[src/rtl/car_seq_pkg.sv]
// Shared types and constants for the car-pass sequence generator.
// The state enum, the {a,b} sensor patterns and the direction encoding live here.
package car_seq_pkg;

  typedef enum logic [2:0] {
    IDLE = 3'd0,
    P1   = 3'd1,
    P2   = 3'd2,
    P3   = 3'd3,
    GAP  = 3'd4
  } state_e;

  localparam logic [1:0] AB_NONE = 2'b00;
  localparam logic [1:0] AB_A    = 2'b10;
  localparam logic [1:0] AB_BOTH = 2'b11;
  localparam logic [1:0] AB_B    = 2'b01;

  localparam logic DIR_ENTRY = 1'b1;
  localparam logic DIR_EXIT  = 1'b0;

  // Entry walks A -> both -> B; exit walks the mirror image B -> both -> A.
  function automatic logic [1:0] ab_pattern(input state_e st, input logic dir);
    logic [1:0] ab;
    ab = AB_NONE;
    case (st)
      P1:      ab = (dir == DIR_ENTRY) ? AB_A : AB_B;
      P2:      ab = AB_BOTH;
      P3:      ab = (dir == DIR_ENTRY) ? AB_B : AB_A;
      default: ab = AB_NONE;
    endcase
    return ab;
  endfunction

endpackage

[src/rtl/phase_timer.sv]
// 16-bit loadable down-counter that times each sequence phase.
// Counts down to zero and holds there; expired flags the last cycle of a phase.
module phase_timer (
  input  logic        clk,
  input  logic        reset,
  input  logic        load,
  input  logic [15:0] load_value,
  output logic [15:0] value,
  output logic        expired
);

  logic [15:0] value_q;

  always_ff @(posedge clk or posedge reset) begin
    if (reset) begin
      value_q <= 16'd0;
    end else if (load) begin
      value_q <= load_value;
    end else if (value_q != 16'd0) begin
      value_q <= value_q - 16'd1;
    end
  end

  assign value   = value_q;
  assign expired = (value_q == 16'd0);

endmodule

[src/rtl/car_sequence_gen.sv]
// Emulates a car passing two beam sensors: emits a timed {a,b} phase sequence
// for an entry or exit on request, and counts completed sequences per direction.
module car_sequence_gen
  import car_seq_pkg::*;
#(
  parameter int PHASE_CYCLES = 10,
  parameter int GAP_CYCLES   = 10
) (
  input  logic       clk,
  input  logic       reset,
  input  logic       start,
  input  logic       dir,
  input  logic       abort,
  output logic       a,
  output logic       b,
  output logic       ready,
  output logic       busy,
  output logic       done,
  output logic [7:0] entries_sent,
  output logic [7:0] exits_sent
);

  // Timer is loaded with N-1 so a phase spans N cycles including the expiry cycle.
  localparam logic [15:0] PHASE_LOAD = 16'(PHASE_CYCLES - 1);
  localparam logic [15:0] GAP_LOAD   = 16'(GAP_CYCLES - 1);

  state_e      state_q, state_d;
  logic        dir_q, dir_d;
  logic [1:0]  ab_q, ab_d;
  logic        done_q, done_d;
  logic [7:0]  entries_q, entries_d;
  logic [7:0]  exits_q, exits_d;

  logic        timer_load;
  logic [15:0] timer_load_value;
  logic [15:0] timer_value;
  logic        timer_expired;

  phase_timer u_phase_timer (
    .clk        (clk),
    .reset      (reset),
    .load       (timer_load),
    .load_value (timer_load_value),
    .value      (timer_value),
    .expired    (timer_expired)
  );

  always_ff @(posedge clk or posedge reset) begin
    if (reset) begin
      state_q   <= IDLE;
      dir_q     <= 1'b0;
      ab_q      <= AB_NONE;
      done_q    <= 1'b0;
      entries_q <= 8'd0;
      exits_q   <= 8'd0;
    end else begin
      state_q   <= state_d;
      dir_q     <= dir_d;
      ab_q      <= ab_d;
      done_q    <= done_d;
      entries_q <= entries_d;
      exits_q   <= exits_d;
    end
  end

  always_comb begin
    state_d   = state_q;
    dir_d     = dir_q;
    done_d    = 1'b0;
    entries_d = entries_q;
    exits_d   = exits_q;

    case (state_q)
      IDLE: begin
        // abort is deliberately not looked at here, so start always wins.
        if (start) begin
          dir_d   = dir;
          state_d = P1;
        end
      end
      P1: begin
        if (abort)              state_d = IDLE;
        else if (timer_expired) state_d = P2;
      end
      P2: begin
        if (abort)              state_d = IDLE;
        else if (timer_expired) state_d = P3;
      end
      P3: begin
        if (abort)              state_d = IDLE;
        else if (timer_expired) state_d = GAP;
      end
      GAP: begin
        if (abort) begin
          state_d = IDLE;
        end else if (timer_expired) begin
          state_d = IDLE;
          done_d  = 1'b1;
          if (dir_q == DIR_ENTRY) entries_d = entries_q + 8'd1;
          else                    exits_d   = exits_q + 8'd1;
        end
      end
      default: state_d = IDLE;
    endcase

    ab_d       = ab_pattern(state_d, dir_d);
    timer_load = (state_d != state_q);
    case (state_d)
      P1, P2, P3: timer_load_value = PHASE_LOAD;
      GAP:        timer_load_value = GAP_LOAD;
      default:    timer_load_value = 16'd0;
    endcase
  end

  assign a            = ab_q[1];
  assign b            = ab_q[0];
  assign ready        = (state_q == IDLE);
  assign busy         = (state_q != IDLE);
  assign done         = done_q;
  assign entries_sent = entries_q;
  assign exits_sent   = exits_q;

endmodule

[config.mk]
export PLATFORM = asap7
export DESIGN_NAME = car_sequence_gen
export DESIGN_NICKNAME = d
export VERILOG_FILES = /design/src/rtl/car_seq_pkg.sv /design/src/rtl/phase_timer.sv /design/src/rtl/car_sequence_gen.sv
export SDC_FILE = /design/constraint.sdc
export NUM_CORES = 1
export LEC_CHECK = 0
export ABC_CLOCK_PERIOD_IN_PS = 470
export BUFFER_PORTS_ARGS = -buffer_cell BUFx2_ASAP7_75t_R
export CORE_MARGIN = 1.5
export CORE_UTILIZATION = 44
export CORNER = TC
export DETAILED_ROUTE_END_ITERATION = 10
export PLACE_DENSITY_LB_ADDON = 0.12
export SLEW_MARGIN = 10
export SYNTH_ARGS = -nofsm -noshare
export SYNTH_HDL_FRONTEND = slang
export SYNTH_SLANG_ARGS = --single-unit
[constraint.sdc]
# times in ps, capacitances in fF
create_clock -name clk -period 470 [get_ports clk]
set_input_delay 23.5 -clock clk [delete_from_list [all_inputs] [get_ports clk]]
set_output_delay 23.5 -clock clk [all_outputs]
set_load 5 [all_outputs]
Word level (Yosys, flattened, before mapping)
Cells that the tools add are included.
Widths: inputs -> output; s select.
{"block": "classes", "n_addsub": 3, "multipliers": 0, "div": 0, "n_lt_le_gt_ge": 0, "eq_ne": 9, "shift": 0, "n_mux": 21, "bitwise_logic": 2, "n_reduce_logical": 8}
{"operator": "$mux 16", "n": 2}
{"operator": "$mux 3", "n": 9}
{"operator": "$add 8x1->8 const B", "n": 2}
{"operator": "$logic_not 16->1", "n": 1}
{"operator": "$reduce_bool 16->1", "n": 1}
{"operator": "$sub 16x1->16 const B", "n": 1}
{"operator": "$pmux 3 s5", "n": 1}
{"operator": "$eq 3x2->1 const B", "n": 4}
{"operator": "$reduce_and 4->1", "n": 2}
{"operator": "$eq 3x1->1 const B", "n": 2}
{"operator": "$eq 3x3->1 const B", "n": 2}
{"operator": "$pmux 2 s3", "n": 1}
{"operator": "$mux 1", "n": 5}
{"operator": "$mux 2", "n": 2}
{"operator": "$mux 4", "n": 1}
{"operator": "$reduce_or 4->1", "n": 1}
{"operator": "$logic_not 3->1", "n": 1}
{"operator": "$ne 3x3->1", "n": 1}
{"operator": "$reduce_bool 3->1", "n": 1}
{"operator": "$not 1->1", "n": 2}
{"operator": "$reduce_bool 2->1", "n": 1}
{"block": "totals", "regBits": 39, "latch_bits": 0, "mem_bits_rw": 0, "rom_bits": 0, "input_bits": 5, "out_inout_bits": 21, "word_cells": 50, "mem_count": 0}

Logic depth before layout (Yosys ltp)
Gate-level depths: netlist of run 1.
{"block": "depth", "ltp_word": 8, "mapped_depth": 8, "mapped_depth_nobuf": 6}

Hierarchy
A second synthesis of run 1 with hierarchy kept.
{"block": "unflattened", "cells_unflattened": 218, "area_unflattened_um2": 31.974}
{"module": "car_sequence_gen", "instances": 1, "cells_per_inst": 117, "area_each_um2": 17.204, "seq_area_each_um2": 8.719}
{"module": "phase_timer", "instances": 1, "cells_per_inst": 101, "area_each_um2": 14.770, "seq_area_each_um2": 6.065}

Worst setup path after synthesis of run 1
No wires, ideal clock.
{"block": "synth_timing", "path_kind": "reg2reg", "startpoint": "reg u_phase_timer.value_q[10] (netlist: u_phase_timer.value[10])", "endpoint": "reg exits_q[7] (netlist: exits_sent[7])", "setup_time_ps": 28.0, "t_arrival_ps": 307.8, "t_required_ps": 442.0, "slack_ps": 134.2, "path_stages_with_launch": 7, "path_buffers": 0, "synth_period_minus_slack_ps": 335.8, "cell_sequence": "DFFASRHQNx1 AND4x2 NAND2x2 OR5x1 OR4x1 OR4x1 XNOR2x1"}
{"block": "synth_via", "elab_chain_len": 2}
{"item": "start: declaration", "line_no": "phase_timer.sv:12", "text": "logic [15:0] value_q;"}
{"item": "start signal: assignment", "line_no": "phase_timer.sv:18", "text": "value_q <= load_value;"}
{"item": "start signal: assignment", "line_no": "phase_timer.sv:20", "text": "value_q <= value_q - 16'd1;"}
{"item": "$logic_not 16->1", "line_no": "phase_timer.sv:25", "text": "assign expired = (value_q == 16'd0);"}
{"item": "$reduce_and 4->1 (no line)"}
{"item": "end signal: assignment", "line_no": "car_sequence_gen.sv:62", "text": "exits_q <= exits_d;"}
{"item": "end: declaration", "line_no": "car_sequence_gen.sv:32", "text": "logic [7:0] exits_q, exits_d;"}
No other way between the ends.
A chain may end at the register's enable or synchronous reset.

Worst setup path after layout of run 1
{"block": "layout_timing", "startpoint": "reg state_q[2]", "endpoint": "reg exits_q[7] (netlist: exits_sent[7])"}
{"block": "layout_via", "elab_chain_len": 2}
{"item": "start: declaration", "line_no": "car_sequence_gen.sv:27", "text": "state_e state_q, state_d;"}
{"item": "start signal: assignment", "line_no": "car_sequence_gen.sv:57", "text": "state_q <= state_d;"}
{"item": "$eq 3x3->1", "line_no": "car_sequence_gen.sv:73", "text": "case (state_q)"}
{"item": "$reduce_and 4->1 (no line)"}
No other way between the ends.

==> run metrics, run 1 <==
Hold Path Class input port to async pin; die height 11.2 µm; max_cap viols 0; Clock Latency Late Sink 54 ps; Worst-Margin Slew 115 ps; CP required 506 ps; PortBufs 25; Max Root-Sink Buffers 2; RSZ-0062 raised after global routing no; H-Tree Level Count 2; CP cell instances OR4x1 > OR5x1 > OR4x1 > OR4x1 > XNOR2x1; Worst Reg-to-Reg Cells 5; fin area 35.5 µm²; Crit Path Max Fanout 10; CP most frequent cell OR4x1; first-pass iteration count of the detailed router 2; GP Congestion 0.535; Top Ports 26; hold_buf cts 3; Final period util 74.8%; # setup viols final 0; outcome completed; first-pass GRT wire length 799 µm; Data arrival, critical path 387 ps; final hold vios 0; Leak 23.4 nW; Netlist cell types 26; FMAX 2.84 GHz; clk slew on worst S/H paths 40 ps; clock sinks 39; reg2reg end exits_sent[7]; Nets 271; area grow syn2layout 20.0%; RR Startpoint state_q[2]; DP Area 34.6 µm²; sequential share of the synthesized area 50.0%; gr usage total 4.85%; drt drc 0; DRT iter0 DRCs 63; CP startpoint kind register; GR Overflow Total 0; Num CTS Buffers 5; setup TNS 0 ps; Die X 11.2 µm; Clock Skews 5.49 ps; pin count of the biggest net entering global routing 40; vias in the first global route 1741; Ant. Diodes 0; Setup Crit Path Kind register to register; CP max-delay cell DFFASRHQNx1; vias per inst 5.80; clock root buffer BUFx2; Synth warnings 1; Site Rows 29; Post-CTS Setup Repair Bufs 0; Post-Syn Area 29.6 µm²; Crit. End Element register; share of layout cells above drive strength 1 33.3%; cells after synthesis 196; initial core utilization 46.4%; die area 125 µm²; most frequent cells in the layout 39 x DFFASRHQNx1, 39 x TIEHIx1, 33 x BUFx2, 30 x INVx1, 18 x AND2x2; cts repair resizes 0; register-to-register setup slack 118 ps; DRT antenna net count 0; core outline area 63.8 µm²; flops & latches, synth 39; routed wire length per instance 1.46 µm; minimum clock period 352 ps; slowest cell delay on critical path 95 ps; Power Dens Cells 8490 nW/µm²; VDD IR max 0.00256 V; Slew headroom 64.2%; Slew Viols, Final 0; overall routed net length 474 µm; Mean Syn Cell Area 0.151 µm²; Vias 1884; hpwl dp 354 µm; CTS tree done
## cell type report
| class | count | area, µm² |
|---|---|---|
| Tap cell | 58 | 1.69 |
| Inverter | 30 | 1.31 |
| Tie cell | 39 | 1.71 |
| Clock buffer | 6 | 0.569 |
| Fill cell | 357 | 28.3 |
| Clock inverter | 2 | 0.175 |
| Sequential cell | 39 | 14.8 |
| Multi-Input combinational cell | 122 | 13.2 |
| Timing Repair Buffer | 29 | 2.13 |
## cells by family (layout without fill, tap and decap cells)
group                  after synthesis  in the layout  synth area share, %
XOR/XNOR                            18             18                 9.85
flip-flops                          39             39                 50.0
buffers and inverters               34             67                 5.47
other                                1             39                0.148
AND/OR/NAND/NOR                     71             71                 22.6
AO/OA/AOI/OAI                       33             33                 12.0
## worst max-delay path: cells and delay by family, from the launching register on
kind          cells  cell delay (ps)
xor+xnor          1               14
flops             1               95
simple gates      4              221
## sequential cells by signal (all words and copies together), names as in the netlist
| name | cells |
|---|---|
| ab_q | 2 |
| dir_q | 1 |
| done | 1 |
| entries_sent | 8 |
| exits_sent | 8 |
| state_q | 3 |
| u_phase_timer.value | 16 |
## worst max path at each step
stage,from,to,slack (ps),depth (start not counted)
2_1_floorplan,u_phase_timer.value[10],exits_sent[7],134,6
3_3_place_gp,u_phase_timer.value[10],exits_sent[7],128,6
3_5_place_dp,u_phase_timer.value[10],exits_sent[7],121,6
4_1_cts,state_q[2],exits_sent[7],120,5
5_1_grt,state_q[2],exits_sent[7],108,5
6_report,state_q[2],exits_sent[7],118,5
## synthesized netlist by cell type
| cell | instances | area share, % |
|---|---|---|
| DFFASRHQNx1 | 39 | 50 |
| INVx1 | 30 | 4.4 |
| AND2x2 | 18 | 5.3 |
| XNOR2x2 | 16 | 8.7 |
| OR3x1 | 13 | 3.8 |
| OA21x2 | 10 | 3.4 |
| AND3x1 | 9 | 2.7 |
| AND4x1 | 8 | 2.8 |
| AOI21x1 | 7 | 2.8 |
| NOR2x1 | 7 | 2.1 |
| AO21x1 | 6 | 1.8 |
| OAI21x1 | 5 | 2.0 |
| OR4x1 | 5 | 1.7 |
| NAND2x1 | 4 | 1.2 |
| BUFx2 | 3 | 0.74 |
| AND4x2 | 2 | 0.79 |
| AO32x1 | 2 | 0.79 |
| NAND2x2 | 2 | 0.99 |
| OA211x2 | 2 | 0.79 |
| XNOR2x1 | 2 | 1.2 |
| BUFx3 | 1 | 0.30 |
| NAND3x1 | 1 | 0.54 |
| OA22x2 | 1 | 0.49 |
| OR2x2 | 1 | 0.30 |
| OR5x1 | 1 | 0.39 |
| TIEHIx1 | 1 | 0.15 |
## power by group
part,leakage (nW),internal [W],switching [W],total (W)
Clock,0.853,0.0000220,0.0000345,0.0000566
Combinational,16.2,0.0000645,0.0000747,0.000139
Sequential,6.28,0.0000910,0.0000149,0.000106
Total,23.4,0.000177,0.000124,0.000302
## metrics by stage
stage / total power, W / cells / util, % / setup slack (ps) / hold WS [ps]
after CTS: 0.000304 / 325 / 55.6 / 120 / 2.11
after global placement: 0.000248 / 314 / 54.1 / 128 / 45.4
after floorplan: 0.000232 / 234 / - / 134 / 18.1
after global routing: 0.000314 / 325 / 55.6 / 108 / 1.19
after detailed placement: 0.000248 / 314 / 54.1 / 121 / 45.2
final: 0.000302 / 325 / 55.6 / 118 / 2.19
## routing by layer
layer | vias to the layer above | part of all wire [%] | routed length [µm] | track usage, %
M7 | - | 0 | 0 | 0
M6 | 0 | 0 | 0 | 0
M5 | 0 | 2.3 | 11 | 1.17
M4 | 21 | 4.9 | 23 | 1.58
M3 | 78 | 51 | 243 | 9.62
M2 | 1039 | 41 | 195 | 11.2
M1 | 746 | - | - | -
Power figures use the tool's default switching activity.
==> run 2: changes to the inputs <==
- ABC_AREA: default -> 1
- ABC_CLOCK_PERIOD_IN_PS: 470 -> 355
- clock period: 470 -> 355 ps (I/O delays scaled with it)
==> run metrics, run 2 <==
# setup viols final 0 (unchanged); DRT iter0 DRCs 62 (-1.6%); GP Congestion 0.519 (-3.0%); first-pass iteration count of the detailed router 3 (+1); max FFs per register 16 (unchanged); post-route insts no fill 385 (+18%); minimum clock period 339 ps (-12.7 ps); Setup Crit Path Kind register to register; Power Dens Cells 15100 nW/µm² (+78%); dpl ws 22.0 ps (-99.5 ps); Vias 2142 (+14%); routed wire length per instance 1.44 µm (-1.3%); Site Rows 32 (+10%); Area contributors post-synth DFFASRHQNx1 43%, XOR2x2 8.0%, NOR2x1 7.7%; Netlist cell types 27 (+3.8%); fill count 426 (+19%); GR Overflow Total 0 (unchanged); Slew Viols, Final 0 (unchanged); cts repair resizes 0 (unchanged); H-Tree Level Count 2 (unchanged); worst path bufs/invs 0 (unchanged); die height 11.8 µm (+5.6%); Routed M4 length 30 µm (+30%); FMAX 2.95 GHz (+3.7%); clk slew on worst S/H paths 35 ps (-5 ps); vias in the first global route 2014 (+16%); area grow syn2layout 20.4%; final hold vios 0 (unchanged); core outline area 76.0 µm² (+19%); Ant. Diodes 0 (unchanged); first-pass GRT wire length 938 µm (+17%); Worst path top cell family by delay simple AND/OR/NAND/NOR gates; CP required 394 ps (-112 ps); cell with the most instances after synthesis DFFASRHQNx1; Max Root-Sink Buffers 2 (unchanged); Top Ports 26 (unchanged); area leader, netlist DFFASRHQNx1; Worst-Margin Slew 120 ps (+5.69 ps); clock sinks 39 (unchanged); drt drc 0 (unchanged); pin count of the biggest net entering global routing 40 (unchanged); Leak 30.6 nW (+31%); share of layout cells above drive strength 1 30.5% (-2.8 points); CTS tree done; die area 140 µm² (+11%); CP most frequent cell NAND2x1; Post-synth top flop DFFASRHQNx1; most common library cells after synthesis 39 x DFFASRHQNx1, 37 x INVx1, 30 x NOR2x1; worst setup margin 15.9 ps (-102 ps); Nets 325 (+20%); placed insts 373 (+19%); CP cell instances NAND2x1 > NOR2x1 > NAND2x2 > NOR3x2 > NAND2x2 > NOR2x2 > NAND2x1 > NOR2x1 > NAND2x1 > XOR2x2; Die X 11.8 µm (+5.6%); gr usage total 5.21% (+0.37 points); initial core utilization 45.1% (-1.3 points); slowest cell delay on critical path 79 ps (-16 ps); outcome completed; M3 WL post-DR 271 µm (+12%); Hold Path Class input port to register; post-synth top area share 43.1% (-6.8 points); Num CTS Buffers 5 (unchanged); setup TNS 0 ps (unchanged); Post-Syn Area 34.3 µm² (+16%); Final period util 95.5% (+21 points); Clock Latency Late Sink 55 ps (about the same); Data arrival, critical path 378 ps (-10 ps); WHS 3.34 ps (+1.16 ps); hpwl dp 437 µm (+23%); FFs w/ async S/R, synth 100% (unchanged); PortBufs 25 (unchanged); M2 wire length 237 µm (+22%); most frequent cells in the layout 39 x DFFASRHQNx1, 39 x TIEHIx1, 37 x INVx1, 33 x BUFx2, 30 x NOR2x1; clock root buffer BUFx2; Mean Syn Cell Area 0.143 µm² (-5.5%); flops & latches, synth 39 (unchanged); CP max-delay cell DFFASRHQNx1; VDD IR max 0.00417 V (+63%); vias per inst 5.56 (-4.0%); Slew headroom 62.4% (-1.8 points); overall routed net length 554 µm (+17%); CP startpoint kind register; Crit. End Element register; Clock Skews 5.40 ps (-0.0900 ps); Crit Path Max Fanout 6 (-4); Synth warnings 1 (unchanged); sequential share of the synthesized area 43.1% (-6.8 points); max_cap viols 0 (unchanged); DRT antenna net count 0 (unchanged); cells after synthesis 240 (+22%); RSZ-0062 raised after global routing no
==> run 2: cell count changes in the layout (fill, tap and decap cells not counted), moves of 9 or more <==
cell     previous run  this run
XNOR2x2            16         2
OR3x1              13         1
NOR2x1              7        30
XOR2x2              0        17
BUFx3               1        10
NAND2x1             4        23
==> run 2: timing repair <==
| action | 4_1_cts | 5_1_grt |
|---|---|---|
| hold buffers | 3 | 0 |
| setup buffers | 0 | 1 |
| hold endpoints to repair | 8 | 0 |
| endpoints found under the setup margin | 0 | 1 |
==> run 2: path summary, 6_finish.rpt <==
path | startpoint | endpoint | slack [ps] | cells after the start
min reg2reg | exits_sent[3] | exits_sent[3] | 56 | 1
min | abort | done | 3 | 3
max | u_phase_timer.value[8] | entries_sent[7] | 16 | 10
min in group asynchronous | reset | entries_sent[7] | 15 | 4
max reg2reg | u_phase_timer.value[8] | entries_sent[7] | 16 | 10
max in group asynchronous | reset | u_phase_timer.value[11] | 306 | 4
==> run 2: where the power goes <==
group	leakage [nW]	switching, W	internal (W)
logic	23.3	0.000236	0.000153
clock network	0.964	0.0000432	0.0000367
registers	6.33	0.0000225	0.000133
==> run 2: area by class of cell <==
cell class / count / area (µm²) / share of cell area [%]
tie cells: 39 / 1.71 / 4.13
clock inverters: 1 / 0.0729 / 0.177
inverters: 39 / 1.74 / 4.20
flip-flops and latches: 39 / 14.8 / 35.8
repair buffers: 38 / 2.92 / 7.07
well taps: 64 / 1.87 / 4.52
clock buffers: 7 / 0.744 / 1.80
multi-input cells: 158 / 17.4 / 42.3
==> run 2: cell families after synthesis <==
family | Yosys count | synth area share, %
buffers and inverters | 42 | 5.83
other | 1 | 0.128
and+or+nand+nor | 96 | 27.4
DFF | 39 | 43.1
xor gates and xnor gates | 19 | 8.89
AOI/OAI and AO/OA | 43 | 14.6
==> run 2: per-stage QoR <==
step,instance area [µm²],util [%],total power (W)
after floorplan,35.9,-,0.000493
after global placement,40.1,52.8,0.000546
after detailed placement,40.1,52.8,0.000547
after CTS,41.2,54.1,0.000628
after global routing,41.3,54.3,0.000655
final,41.3,54.3,0.000625
==> run 2: tightest hold or removal path, cell delays in order <==
cell and delay, ps:
BUFx2 23, INVx1 16, AND3x1 19
==> run 2: metal layers <==
metal | up-vias | share of wire (%) | track usage, %
M5 | 0 | 2.7 | 1.37
M4 | 17 | 5.4 | 1.71
M3 | 70 | 49 | 10.4
M1 | 866 | - | -
M6 | 0 | 0 | 0
M7 | - | 0 | 0
M2 | 1189 | 43 | 12.0
